$ cat src/rtl/regfile_wb_arbiter.sv
// rtl/regfile_wb_arbiter.sv - round-robin writeback arbiter for the register-file write port with pending-write scoreboard
module regfile_wb_arbiter #(
   parameter int XLEN  = 32,
   parameter int CNT_W = 16
) (
   input  logic             clk,
   input  logic             rst,
   input  logic             wb0_valid,
   input  logic [4:0]       wb0_rd,
   input  logic [XLEN-1:0]  wb0_data,
   output logic             wb0_ready,
   input  logic             wb1_valid,
   input  logic [4:0]       wb1_rd,
   input  logic [XLEN-1:0]  wb1_data,
   output logic             wb1_ready,
   input  logic             alloc_valid,
   input  logic [4:0]       alloc_rd,
   input  logic [4:0]       rs1,
   input  logic [4:0]       rs2,
   output logic             hazard,
   output logic             rd_we,
   output logic [4:0]       writeReg,
   output logic [XLEN-1:0]  writeData,
   output logic [31:0]      pending,
   output logic [CNT_W-1:0] conflict_cnt
);

   // rr_ptr: 0 = requester 0 wins the next contended cycle, 1 = requester 1 wins
   logic             rr_ptr_q, rr_ptr_d;
   logic [31:0]      pending_q, pending_d;
   logic [CNT_W-1:0] cnt_q, cnt_d;

   logic             both;
   logic             gnt0, gnt1;
   logic [4:0]       sel_rd;
   logic [XLEN-1:0]  sel_data;

   // Grant selection; nothing is granted while reset is held
   always_comb begin
      both = wb0_valid & wb1_valid;
      gnt0 = ~rst & wb0_valid & (~wb1_valid | ~rr_ptr_q);
      gnt1 = ~rst & wb1_valid & (~wb0_valid |  rr_ptr_q);
      wb0_ready = gnt0;
      wb1_ready = gnt1;
   end

   // Route the granted request to the register-file write port; writes to x0 are consumed but not performed
   always_comb begin
      sel_rd   = 5'd0;
      sel_data = '0;
      if (gnt0) begin
         sel_rd   = wb0_rd;
         sel_data = wb0_data;
      end else if (gnt1) begin
         sel_rd   = wb1_rd;
         sel_data = wb1_data;
      end
      rd_we     = (gnt0 | gnt1) & (sel_rd != 5'd0);
      writeReg  = rd_we ? sel_rd : 5'd0;
      writeData = rd_we ? sel_data : '0;
   end

   // Next-state: pointer moves to the loser of a contended cycle; alloc beats a same-cycle clear
   always_comb begin
      rr_ptr_d  = rr_ptr_q;
      pending_d = pending_q;
      cnt_d     = cnt_q;
      if (both) begin
         rr_ptr_d = gnt0;
         if (cnt_q != {CNT_W{1'b1}}) begin
            cnt_d = cnt_q + CNT_W'(1);
         end
      end
      if (rd_we) begin
         pending_d[writeReg] = 1'b0;
      end
      if (alloc_valid && (alloc_rd != 5'd0)) begin
         pending_d[alloc_rd] = 1'b1;
      end
      pending_d[0] = 1'b0;
      if (rst) begin
         rr_ptr_d  = 1'b0;
         pending_d = '0;
         cnt_d     = '0;
      end
   end

   // State registers
   always_ff @(posedge clk) begin
      rr_ptr_q  <= rr_ptr_d;
      pending_q <= pending_d;
      cnt_q     <= cnt_d;
   end

   // RAW hazard from the registered scoreboard only; no bypass from the write port
   always_comb begin
      hazard = ~rst & (((rs1 != 5'd0) & pending_q[rs1]) | ((rs2 != 5'd0) & pending_q[rs2]));
   end

   assign pending      = pending_q;
   assign conflict_cnt = cnt_q;

endmodule

$ cat config.mk
export PLATFORM = asap7
export DESIGN_NAME = regfile_wb_arbiter
export DESIGN_NICKNAME = d
export VERILOG_FILES = /design/src/rtl/regfile_wb_arbiter.sv
export SDC_FILE = /design/constraint.sdc
export NUM_CORES = 1
export LEC_CHECK = 0
export ABC_AREA = 0
export BUFFER_PORTS_ARGS = -buffer_cell BUFx4_ASAP7_75t_R
export CAP_MARGIN = 30
export CORE_ASPECT_RATIO = 1.2
export CORE_MARGIN = 1
export CORE_UTILIZATION = 40
export CORNER = TC
export DETAILED_ROUTE_END_ITERATION = 7
export GPL_TIMING_DRIVEN = 0
export PLACE_DENSITY = 0.8
export SYNTH_ARGS = -nofsm -noshare
export SYNTH_HDL_FRONTEND = slang
export SYNTH_SLANG_ARGS = --single-unit
$ cat constraint.sdc
# times in ps, capacitances in fF
create_clock -name clk -period 332 [get_ports clk]
set_input_delay 66.4 -clock clk [delete_from_list [all_inputs] [get_ports clk]]
set_output_delay 66.4 -clock clk [all_outputs]
set_load 3 [all_outputs]
==> impl_metrics.yaml, run 1 <==
synthesis:
  synth_nets: 596
  synth_top_area_cell: "DFFHQNx1"
  yosysUniqueCellTypes: 36
  synth_area_um2: 57.8
  seq_area_frac_synth_pct: 24.2
  ys_ff_latch: 48
  syn_inst: 502
  synth_top_area_share_pct: 24.2
  synthTopCellsByArea: "DFFHQNx1 24%, NAND2x1 9.7%, AND2x4 7.6%"
  async_flop_share_pct: 0
  synth_area_per_cell_um2: 0.115
  synthFlopType: "DFFHQNx1"
  yosys_warnings: 1
setup_path:
  crit_fanout: 6
  cp.buffers_inverters: 4
  critical_path.slowest_cell: "DFFHQNx1"
  timing.critical_path.cells: "BUFx3, OA211x2, OAI21x1, INVx3, OR3x1, OR2x6, BUFx12f, AND2x4, BUFx6f"
  critPathMaxStageDelay_ps: 52
  timing.setup.critical_path_class: "reg2out"
  start_kind: "flip-flop"
  critPathRequiredTime_ps: 266
  crit_start: "rr_ptr_q"
  path_delay_family: "simple AND/OR/NAND/NOR gates"
  rr_startpoint: "conflict_cnt[3]"
  cp_data_arrival_time_ps: 344
  crit_path_end_kind: "output port"
global_routing:
  grt_max_degree: 16
  grt_overflow: 0
  grt_use_total_pct: 10.1
  grt_pass1_wl_um: 2540
  grt_pass1_vias: 5108
drt:
  wirelength_um: 1720
  drtAntennaViolNets: 0
  drc_errors: 0
  routedWlPerCell_um: 2.15
  routed_via_density: 6.82
  drtIter0Drc: 58
  vias: 5457
  first_pass_iters: 4
job:
  cap_violations: 0
sta:
  worst_slack_ps: -78.3
  final-setup-viol-count: 37
  fmaxAchievable_mhz: 2440
  hold_viol: 0
  tns_ps: -2539
  slew_headroom_pct: 79.3
  clock_skew_ps: 4.22
  drv_slew: 0
  rsz0062_at_grt: "yes"
  final_min_period_over_clock_period_pct: 124
  worstMarginPinSlew_ps: 66.1
  layout_min_cycle_time_ps: 410
die:
  ioPinCount: 183
  rows: 48
  die_h_um: 15.2
  dieArea_um2: 197
  fp.dieW_um: 13.0
  core_area_um2: 141
  initial_core_util_pct: 40.9
clock_tree:
  cts_tree: "built"
  cts_num_sinks: 48
  holdBufCountCts: 0
  htreeDepth: 2
  clock_path_buffers: 2
  cts_root_buf: "BUFx4"
  numCtsBuffers: 5
  clock_latency_ps: 59
  clkSlewWorstSetupHoldPaths_ps: 29
power_and_ir_drop:
  power.leakage_nw: 93.4
  power_density_nw_per_um2: 5600
  p_total_mw: 0.469
  ir_drop_mv: 2.26
  p_sw_share_pct: 31.2
  seqPwrFrac_pct: 37.3
  combPwrFrac_pct: 42.3
  power_frac_clock_pct: 20.4
  switchingPower_mw: 0.146
  p_int_mw: 0.322
placed_design:
  dp_hpwl_um: 1440
  globalplace.congestion: 0.595
  dp_slack_ps: -64.6
  dp_cells: 769
  io_buffers: 171
final_layout:
  area_delta_synth_final_pct: 44.8
  fin_util_pct: 59.2
  final_cells: 800
  n_antenna_cell: 0
  final_common_cell: "BUFx4"
  num-nets-final: 797
  mostFrequentLayoutCells: "141 x BUFx4, 63 x NAND2x1, 62 x INVx1"
  drive_above_1_share_pct: 51.6
worst_hold_path:
  min_path_type: "in2reg"
  hold_start: "rst"
outcome:
  violations: "negative setup slack"
  status: "complete, but fails checks"
-- worst paths after layout --
check | end | cells after the start | slack, ps
max | writeData[3] | 9 | -78
min | pending[8] | 2 | 23
max reg2reg | conflict_cnt[7] | 7 | 12
min reg2reg | conflict_cnt[15] | 1 | 57
-- cells in the mapped netlist, types with 2 or more instances --
cell type,number
AND2x2,18
AND2x4,30
AND3x1,28
AND4x1,8
AND5x1,2
AO21x1,19
AO22x1,32
AO32x1,11
AOI21x1,16
BUFx12f,3
BUFx2,27
BUFx3,4
BUFx6f,2
DFFHQNx1,48
INVx1,64
INVx3,2
NAND2x1,64
NOR2x1,7
NOR3x1,2
OA211x2,34
OA21x2,24
OAI21x1,9
OR2x2,3
OR3x1,25
OR4x1,5
OR5x1,2
XNOR2x2,4
-- worst reg2reg max path, stage delays in order (launching register included) --
cell	delay [ps]
DFFHQNx1	68
OR5x1	70
OR5x1	57
NAND2x1	20
BUFx6f	24
OR4x2	24
XNOR2x2	38
NOR2x1	10
-- registers in the layout, indices dropped and copies added (netlist names) --
| register | flops |
|---|---|
| pending | 31 |
| rr_ptr_q | 1 |
| conflict_cnt | 16 |
-- cells by family after synthesis --
group                  count (synthesis)  share of synthesized area (%)
flip-flops                            48                           24.2
AO/OA/AOI/OAI                        149                           29.7
buffers and inverters                104                           11.2
other                                  1                         0.0757
XOR/XNOR                               4                           1.11
AND/OR/NAND/NOR                      196                           33.7
-- power by group through the flow --
| stage | clock [mW] | sequential (mW) | combinational [mW] |
|---|---|---|---|
| after global placement | 0 | 0.182 | 0.171 |
| after CTS | 0.0954 | 0.175 | 0.192 |
| after detailed placement | 0 | 0.182 | 0.172 |
| after global routing | 0.101 | 0.175 | 0.204 |
| after floorplan | 0 | 0.182 | 0.114 |
| final | 0.0958 | 0.175 | 0.198 |
-- what timing repair did --
action                                  4_1_cts  5_1_grt
resized for setup                            79       12
pin swaps                                    17       11
endpoints found under the setup margin       37       40
gates cloned                                  4        0
setup buffers                                 7       13
-- layout make-up --
| cell class | instances | area [um2] |
|---|---|---|
| multi-input cells | 350 | 37.6 |
| flip-flops and latches | 48 | 14.0 |
| repair buffers | 194 | 21.5 |
| clock inverters | 2 | 0.175 |
| well taps | 96 | 2.80 |
| fillers | 767 | 57.7 |
| clock buffers | 6 | 0.627 |
| inverters | 68 | 3.19 |
| plain buffers | 35 | 3.78 |
| tie cells | 1 | 0.0437 |
-- metal layers --
metal | share of wire (%) | routed length (um) | up-vias | track usage (%)
M1 | - | - | 2141 | -
M2 | 31 | 535 | 2769 | 18.8
M3 | 50 | 857 | 392 | 21.6
M4 | 8.4 | 144 | 155 | 3.05
M5 | 11 | 182 | 0 | 5.59
M6 | 0 | 0 | 0 | 0
M7 | 0 | 0 | - | 0
-- stage by stage --
stage	hold WS [ps]	area [um2]
2_1_floorplan	54.7	58.2
3_3_place_gp	56.8	78.5
3_5_place_dp	56.6	78.5
4_1_cts	23.9	82.1
5_1_grt	22.7	83.6
6_report	23.0	83.6
Power figures use the tool's default switching activity.
==> run 2, diff against run 1 <==
SKIP_CTS_REPAIR_TIMING = 1   (was default)
==> run 2 against run 1 <==
Net effect:
- the flow still finishes with violations (negative setup slack)
- register-to-register slack hardly changed
- power is 0.41% higher
- utilization is 0.15 points higher
- clock power is 0.5% lower
- fmax is 0.62% lower
- final area is 0.26% higher
- count of clock-buffer cells in the layout stayed put
- critical path depth stayed put
- global-route usage is 0.29 points lower
- first-iteration DRC count is 8.6% higher
- critical path type unchanged
- largest cell class unchanged
==> impl_metrics.yaml, run 2 (same netlist as run 1, synthesis figures left out) <==
outcome:
  status: "complete, but fails checks"
  violations: "negative setup slack"
placed_design:
  dp_slack_ps: -64.6
  dp_hpwl_um: 1440
  io_buffers: 171
  globalplace.congestion: 0.595
die:
  initial_core_util_pct: 40.9
  core_area_um2: 141
  dieArea_um2: 197
  rows: 48
  ioPinCount: 183
  die_h_um: 15.2
  fp.dieW_um: 13.0
power_and_ir_drop:
  power.leakage_nw: 93.8
  power_density_nw_per_um2: 5610
  ir_drop_mv: 2.25
clock_tree:
  clkSlewWorstSetupHoldPaths_ps: 29
  cts_root_buf: "BUFx4"
  numCtsBuffers: 5
  cts_num_sinks: 48
  clock_latency_ps: 58
  htreeDepth: 2
  clock_path_buffers: 2
  cts_tree: "built"
sta:
  hold_viol: 0
  final_min_period_over_clock_period_pct: 124
  clock_skew_ps: 3.92
  worst_slack_ps: -80.9
  drv_slew: 0
  worstMarginPinSlew_ps: 66.5
  rsz0062_at_grt: "yes"
  final-setup-viol-count: 35
  fmaxAchievable_mhz: 2420
  layout_min_cycle_time_ps: 413
  slew_headroom_pct: 79.2
final_layout:
  multiInputGateArea_um2: 37.6
  mostFrequentLayoutCells: "139 x BUFx4, 63 x NAND2x1, 62 x INVx1"
  regArea_um2: 14.0
  num-nets-final: 797
  n_antenna_cell: 0
  final_common_cell: "BUFx4"
  area_delta_synth_final_pct: 45.2
  drive_above_1_share_pct: 51.8
  n_fill_cell: 766
  largest_reg_flops: 31
  fin_util_pct: 59.3
setup_path:
  critPathRequiredTime_ps: 266
  start_kind: "flip-flop"
  crit_path_end_kind: "output port"
  timing.setup.critical_path_class: "reg2out"
  crit_fanout: 7
  cp_data_arrival_time_ps: 346
drt:
  drc_errors: 0
  wirelength_um: 1730
  routed_via_density: 6.91
  dr_wl_m3_um: 861
  drtIter0Drc: 63
  wl_m4_um: 149
  first_pass_iters: 4
  wirelength_m2_um: 539
  drtAntennaViolNets: 0
  routedWlPerCell_um: 2.16
  vias: 5526
  top_layer: "M5"
job:
  cap_violations: 0
global_routing:
  grt_overflow: 0
  grt_max_degree: 16
  grt_use_total_pct: 9.81
  grt_pass1_wl_um: 2480
  grt_pass1_vias: 5039
worst_hold_path:
  min_path_type: "in2reg"
-- run 2: final cells by class --
cell class	instances	share of cell area, %
Buffer	35	4.54
Multi-Input combinational cell	350	44.8
Clock buffer	6	0.748
Inverter	68	3.79
Tap cell	96	3.34
Sequential cell	48	16.7
Tie cell	1	0.0522
Clock inverter	2	0.209
Timing Repair Buffer	194	25.8
-- run 2: metrics by stage --
step	area (um2)	hold slack, ps	std cells	total power [mW]	TNS (ps)
floorplan	58.2	54.7	502	0.296	-829
global placement	78.5	56.8	769	0.353	-2028
detailed placement	78.5	56.6	769	0.355	-2062
CTS	79.3	23.9	777	0.443	-3751
global route	83.8	22.7	800	0.482	-3003
finish	83.8	23.9	800	0.470	-2595
-- run 2: metal layers --
metal / global-route usage (%) / vias up
M7: 0 / -
M6: 0 / 0
M5: 5.23 / 0
M4: 3.03 / 154
M3: 21.1 / 399
M2: 18.3 / 2832
M1: - / 2141
-- run 2: worst paths after layout --
check                         from               end  slack [ps]  depth (start not counted)
setup / recovery          rr_ptr_q      writeData[3]         -81                          9
hold / removal                 rst        pending[9]          24                          2
setup reg to reg   conflict_cnt[3]   conflict_cnt[7]          12                          7
hold reg to reg   conflict_cnt[15]  conflict_cnt[15]          57                          1
-- run 2: critical path: stages, from the launching register on --
cell      delay [ps]
DFFHQNx1          56
BUFx6f            24
OA211x2           33
OAI21x1           23
INVx4             12
OR3x1             37
OR2x6             39
BUFx12f           23
AND2x4            19
BUFx6f            17
-- run 2: report_power, final --
| part | internal [mW] | total, mW | switching (mW) |
|---|---|---|---|
| Clock | 0.0362 | 0.0953 | 0.0591 |
| Combinational | 0.115 | 0.200 | 0.0850 |
| Sequential | 0.173 | 0.175 | 0.00190 |
==> run 3, diff against run 2 <==
==> constraint.sdc (replaced) <==
# times in ps, capacitances in fF
create_clock -name clk -period 332 [get_ports clk]
set_input_delay 16.6 -clock clk [delete_from_list [all_inputs] [get_ports clk]]
set_output_delay 16.6 -clock clk [all_outputs]
set_load 3 [all_outputs]
==> run 3 against run 2 <==
Net effect:
- power up 4.0%
- first-iteration DRC count increased by 79%
- via count decreased by 2.8%
- largest cell class unchanged
- the flow still finishes with violations (negative setup slack)
- register-to-register slack got worse by 2 ps
- final area down 1.2%
==> impl_metrics.yaml, run 3 (same netlist as run 1, synthesis figures left out) <==
outcome:
  status: "complete, but fails checks"
  violations: "negative setup slack"
drt:
  wl_m4_um: 141
  drtIter0Drc: 113
  first_pass_iters: 4
  wirelength_m2_um: 537
  dr_wl_m3_um: 840
  wirelength_um: 1720
  vias: 5369
  drtAntennaViolNets: 0
  routedWlPerCell_um: 2.16
  routed_via_density: 6.74
  drc_errors: 0
sta:
  slew_headroom_pct: 75.1
  drv_slew: 0
  fmaxAchievable_mhz: 2730
  tns_ps: -1081
  worst_slack_ps: -34.8
  rsz0062_at_grt: "yes"
  layout_min_cycle_time_ps: 367
  hold_viol: 0
  clock_skew_ps: 4.47
  worstMarginPinSlew_ps: 79.5
  whs_ps: 0.273
  final_min_period_over_clock_period_pct: 110
  final-setup-viol-count: 34
power_and_ir_drop:
  ir_drop_mv: 2.16
  p_int_mw: 0.343
  p_sw_share_pct: 29.8
  seqPwrFrac_pct: 35.7
  power_frac_clock_pct: 24.9
  combPwrFrac_pct: 39.4
  power.leakage_nw: 91.7
  p_total_mw: 0.489
  switchingPower_mw: 0.146
  power_density_nw_per_um2: 5910
final_layout:
  fin_area_um2: 82.9
  final_common_cell: "BUFx4"
  num-nets-final: 793
  n_antenna_cell: 0
  largest_reg_flops: 31
  drive_above_1_share_pct: 51.0
  area_delta_synth_final_pct: 43.5
  mostFrequentLayoutCells: "144 x BUFx4, 64 x INVx1, 63 x NAND2x1"
  fin_util_pct: 58.6
  final_cells: 796
placed_design:
  placed_area_um2: 78.0
  globalplace.congestion: 0.568
  dp_cells: 769
  dp_slack_ps: -6.07
  io_buffers: 171
  dp_hpwl_um: 1430
setup_path:
  critPathRequiredTime_ps: 315
  cp_data_arrival_time_ps: 350
  crit_path_end_kind: "output port"
  timing.setup.critical_path_class: "reg2out"
  start_kind: "flip-flop"
  r2r_slack_ps: 10
  crit_fanout: 8
die:
  ioPinCount: 183
  fp.dieW_um: 13.0
  rows: 48
  die_h_um: 15.2
  dieArea_um2: 197
  initial_core_util_pct: 40.9
  core_area_um2: 141
clock_tree:
  cts_num_sinks: 48
  clock_latency_ps: 60
  numCtsBuffers: 5
  cts_tree: "built"
  cts_root_buf: "BUFx4"
  clock_path_buffers: 2
  htreeDepth: 2
  clkSlewWorstSetupHoldPaths_ps: 30
global_routing:
  grt_overflow: 0
  grt_use_total_pct: 9.83
  grt_max_degree: 17
  grt_pass1_vias: 5189
  grt_pass1_wl_um: 2490
worst_hold_path:
  min_path_type: "in2reg"
job:
  cap_violations: 0
[run 3: per-layer routing]
layer | up-vias | part of all wire (%) | track usage [%]
M7 | - | 0 | 0
M6 | 0 | 0 | 0
M2 | 2722 | 31 | 18.4
M4 | 153 | 8.2 | 2.38
M3 | 362 | 49 | 20.7
M1 | 2132 | - | -
M5 | 0 | 12 | 6.27
[run 3: final timing paths]
kind / startpoint / to / cells after the start
worst min-delay path: wb1_valid / conflict_cnt[12] / 4
worst min register to register: conflict_cnt[15] / conflict_cnt[15] / 1
worst max-delay path: rr_ptr_q / writeData[12] / 10
worst max register to register: conflict_cnt[1] / conflict_cnt[1] / 7
[run 3: final cells by class]
| cell class | instances | area [um2] |
|---|---|---|
| plain buffers | 35 | 3.37 |
| well taps | 96 | 2.80 |
| fillers | 755 | 58.5 |
| flip-flops and latches | 48 | 14.0 |
| clock inverters | 2 | 0.190 |
| inverters | 68 | 3.09 |
| multi-input cells | 349 | 37.4 |
| clock buffers | 6 | 0.948 |
| tie cells | 1 | 0.0437 |
| repair buffers | 191 | 21.0 |
[run 3: worst max-delay path, cell delays in order (launching register included)]
cell and delay (ps):
DFFHQNx1 58, BUFx6f 22, NAND2x2 13, AND3x1 22, OAI21x1 23, INVx4 11, OR3x1 35, OR2x6 38
BUFx12f 25, AND2x4 20, BUFx6f 17
[run 3: power groups by stage]
stage | clock network, mW | registers [mW] | logic, mW
CTS | 0.122 | 0.175 | 0.171
global placement | 0 | 0.182 | 0.168
finish | 0.122 | 0.175 | 0.193
floorplan | 0 | 0.182 | 0.112
global route | 0.127 | 0.175 | 0.199
detailed placement | 0 | 0.182 | 0.170
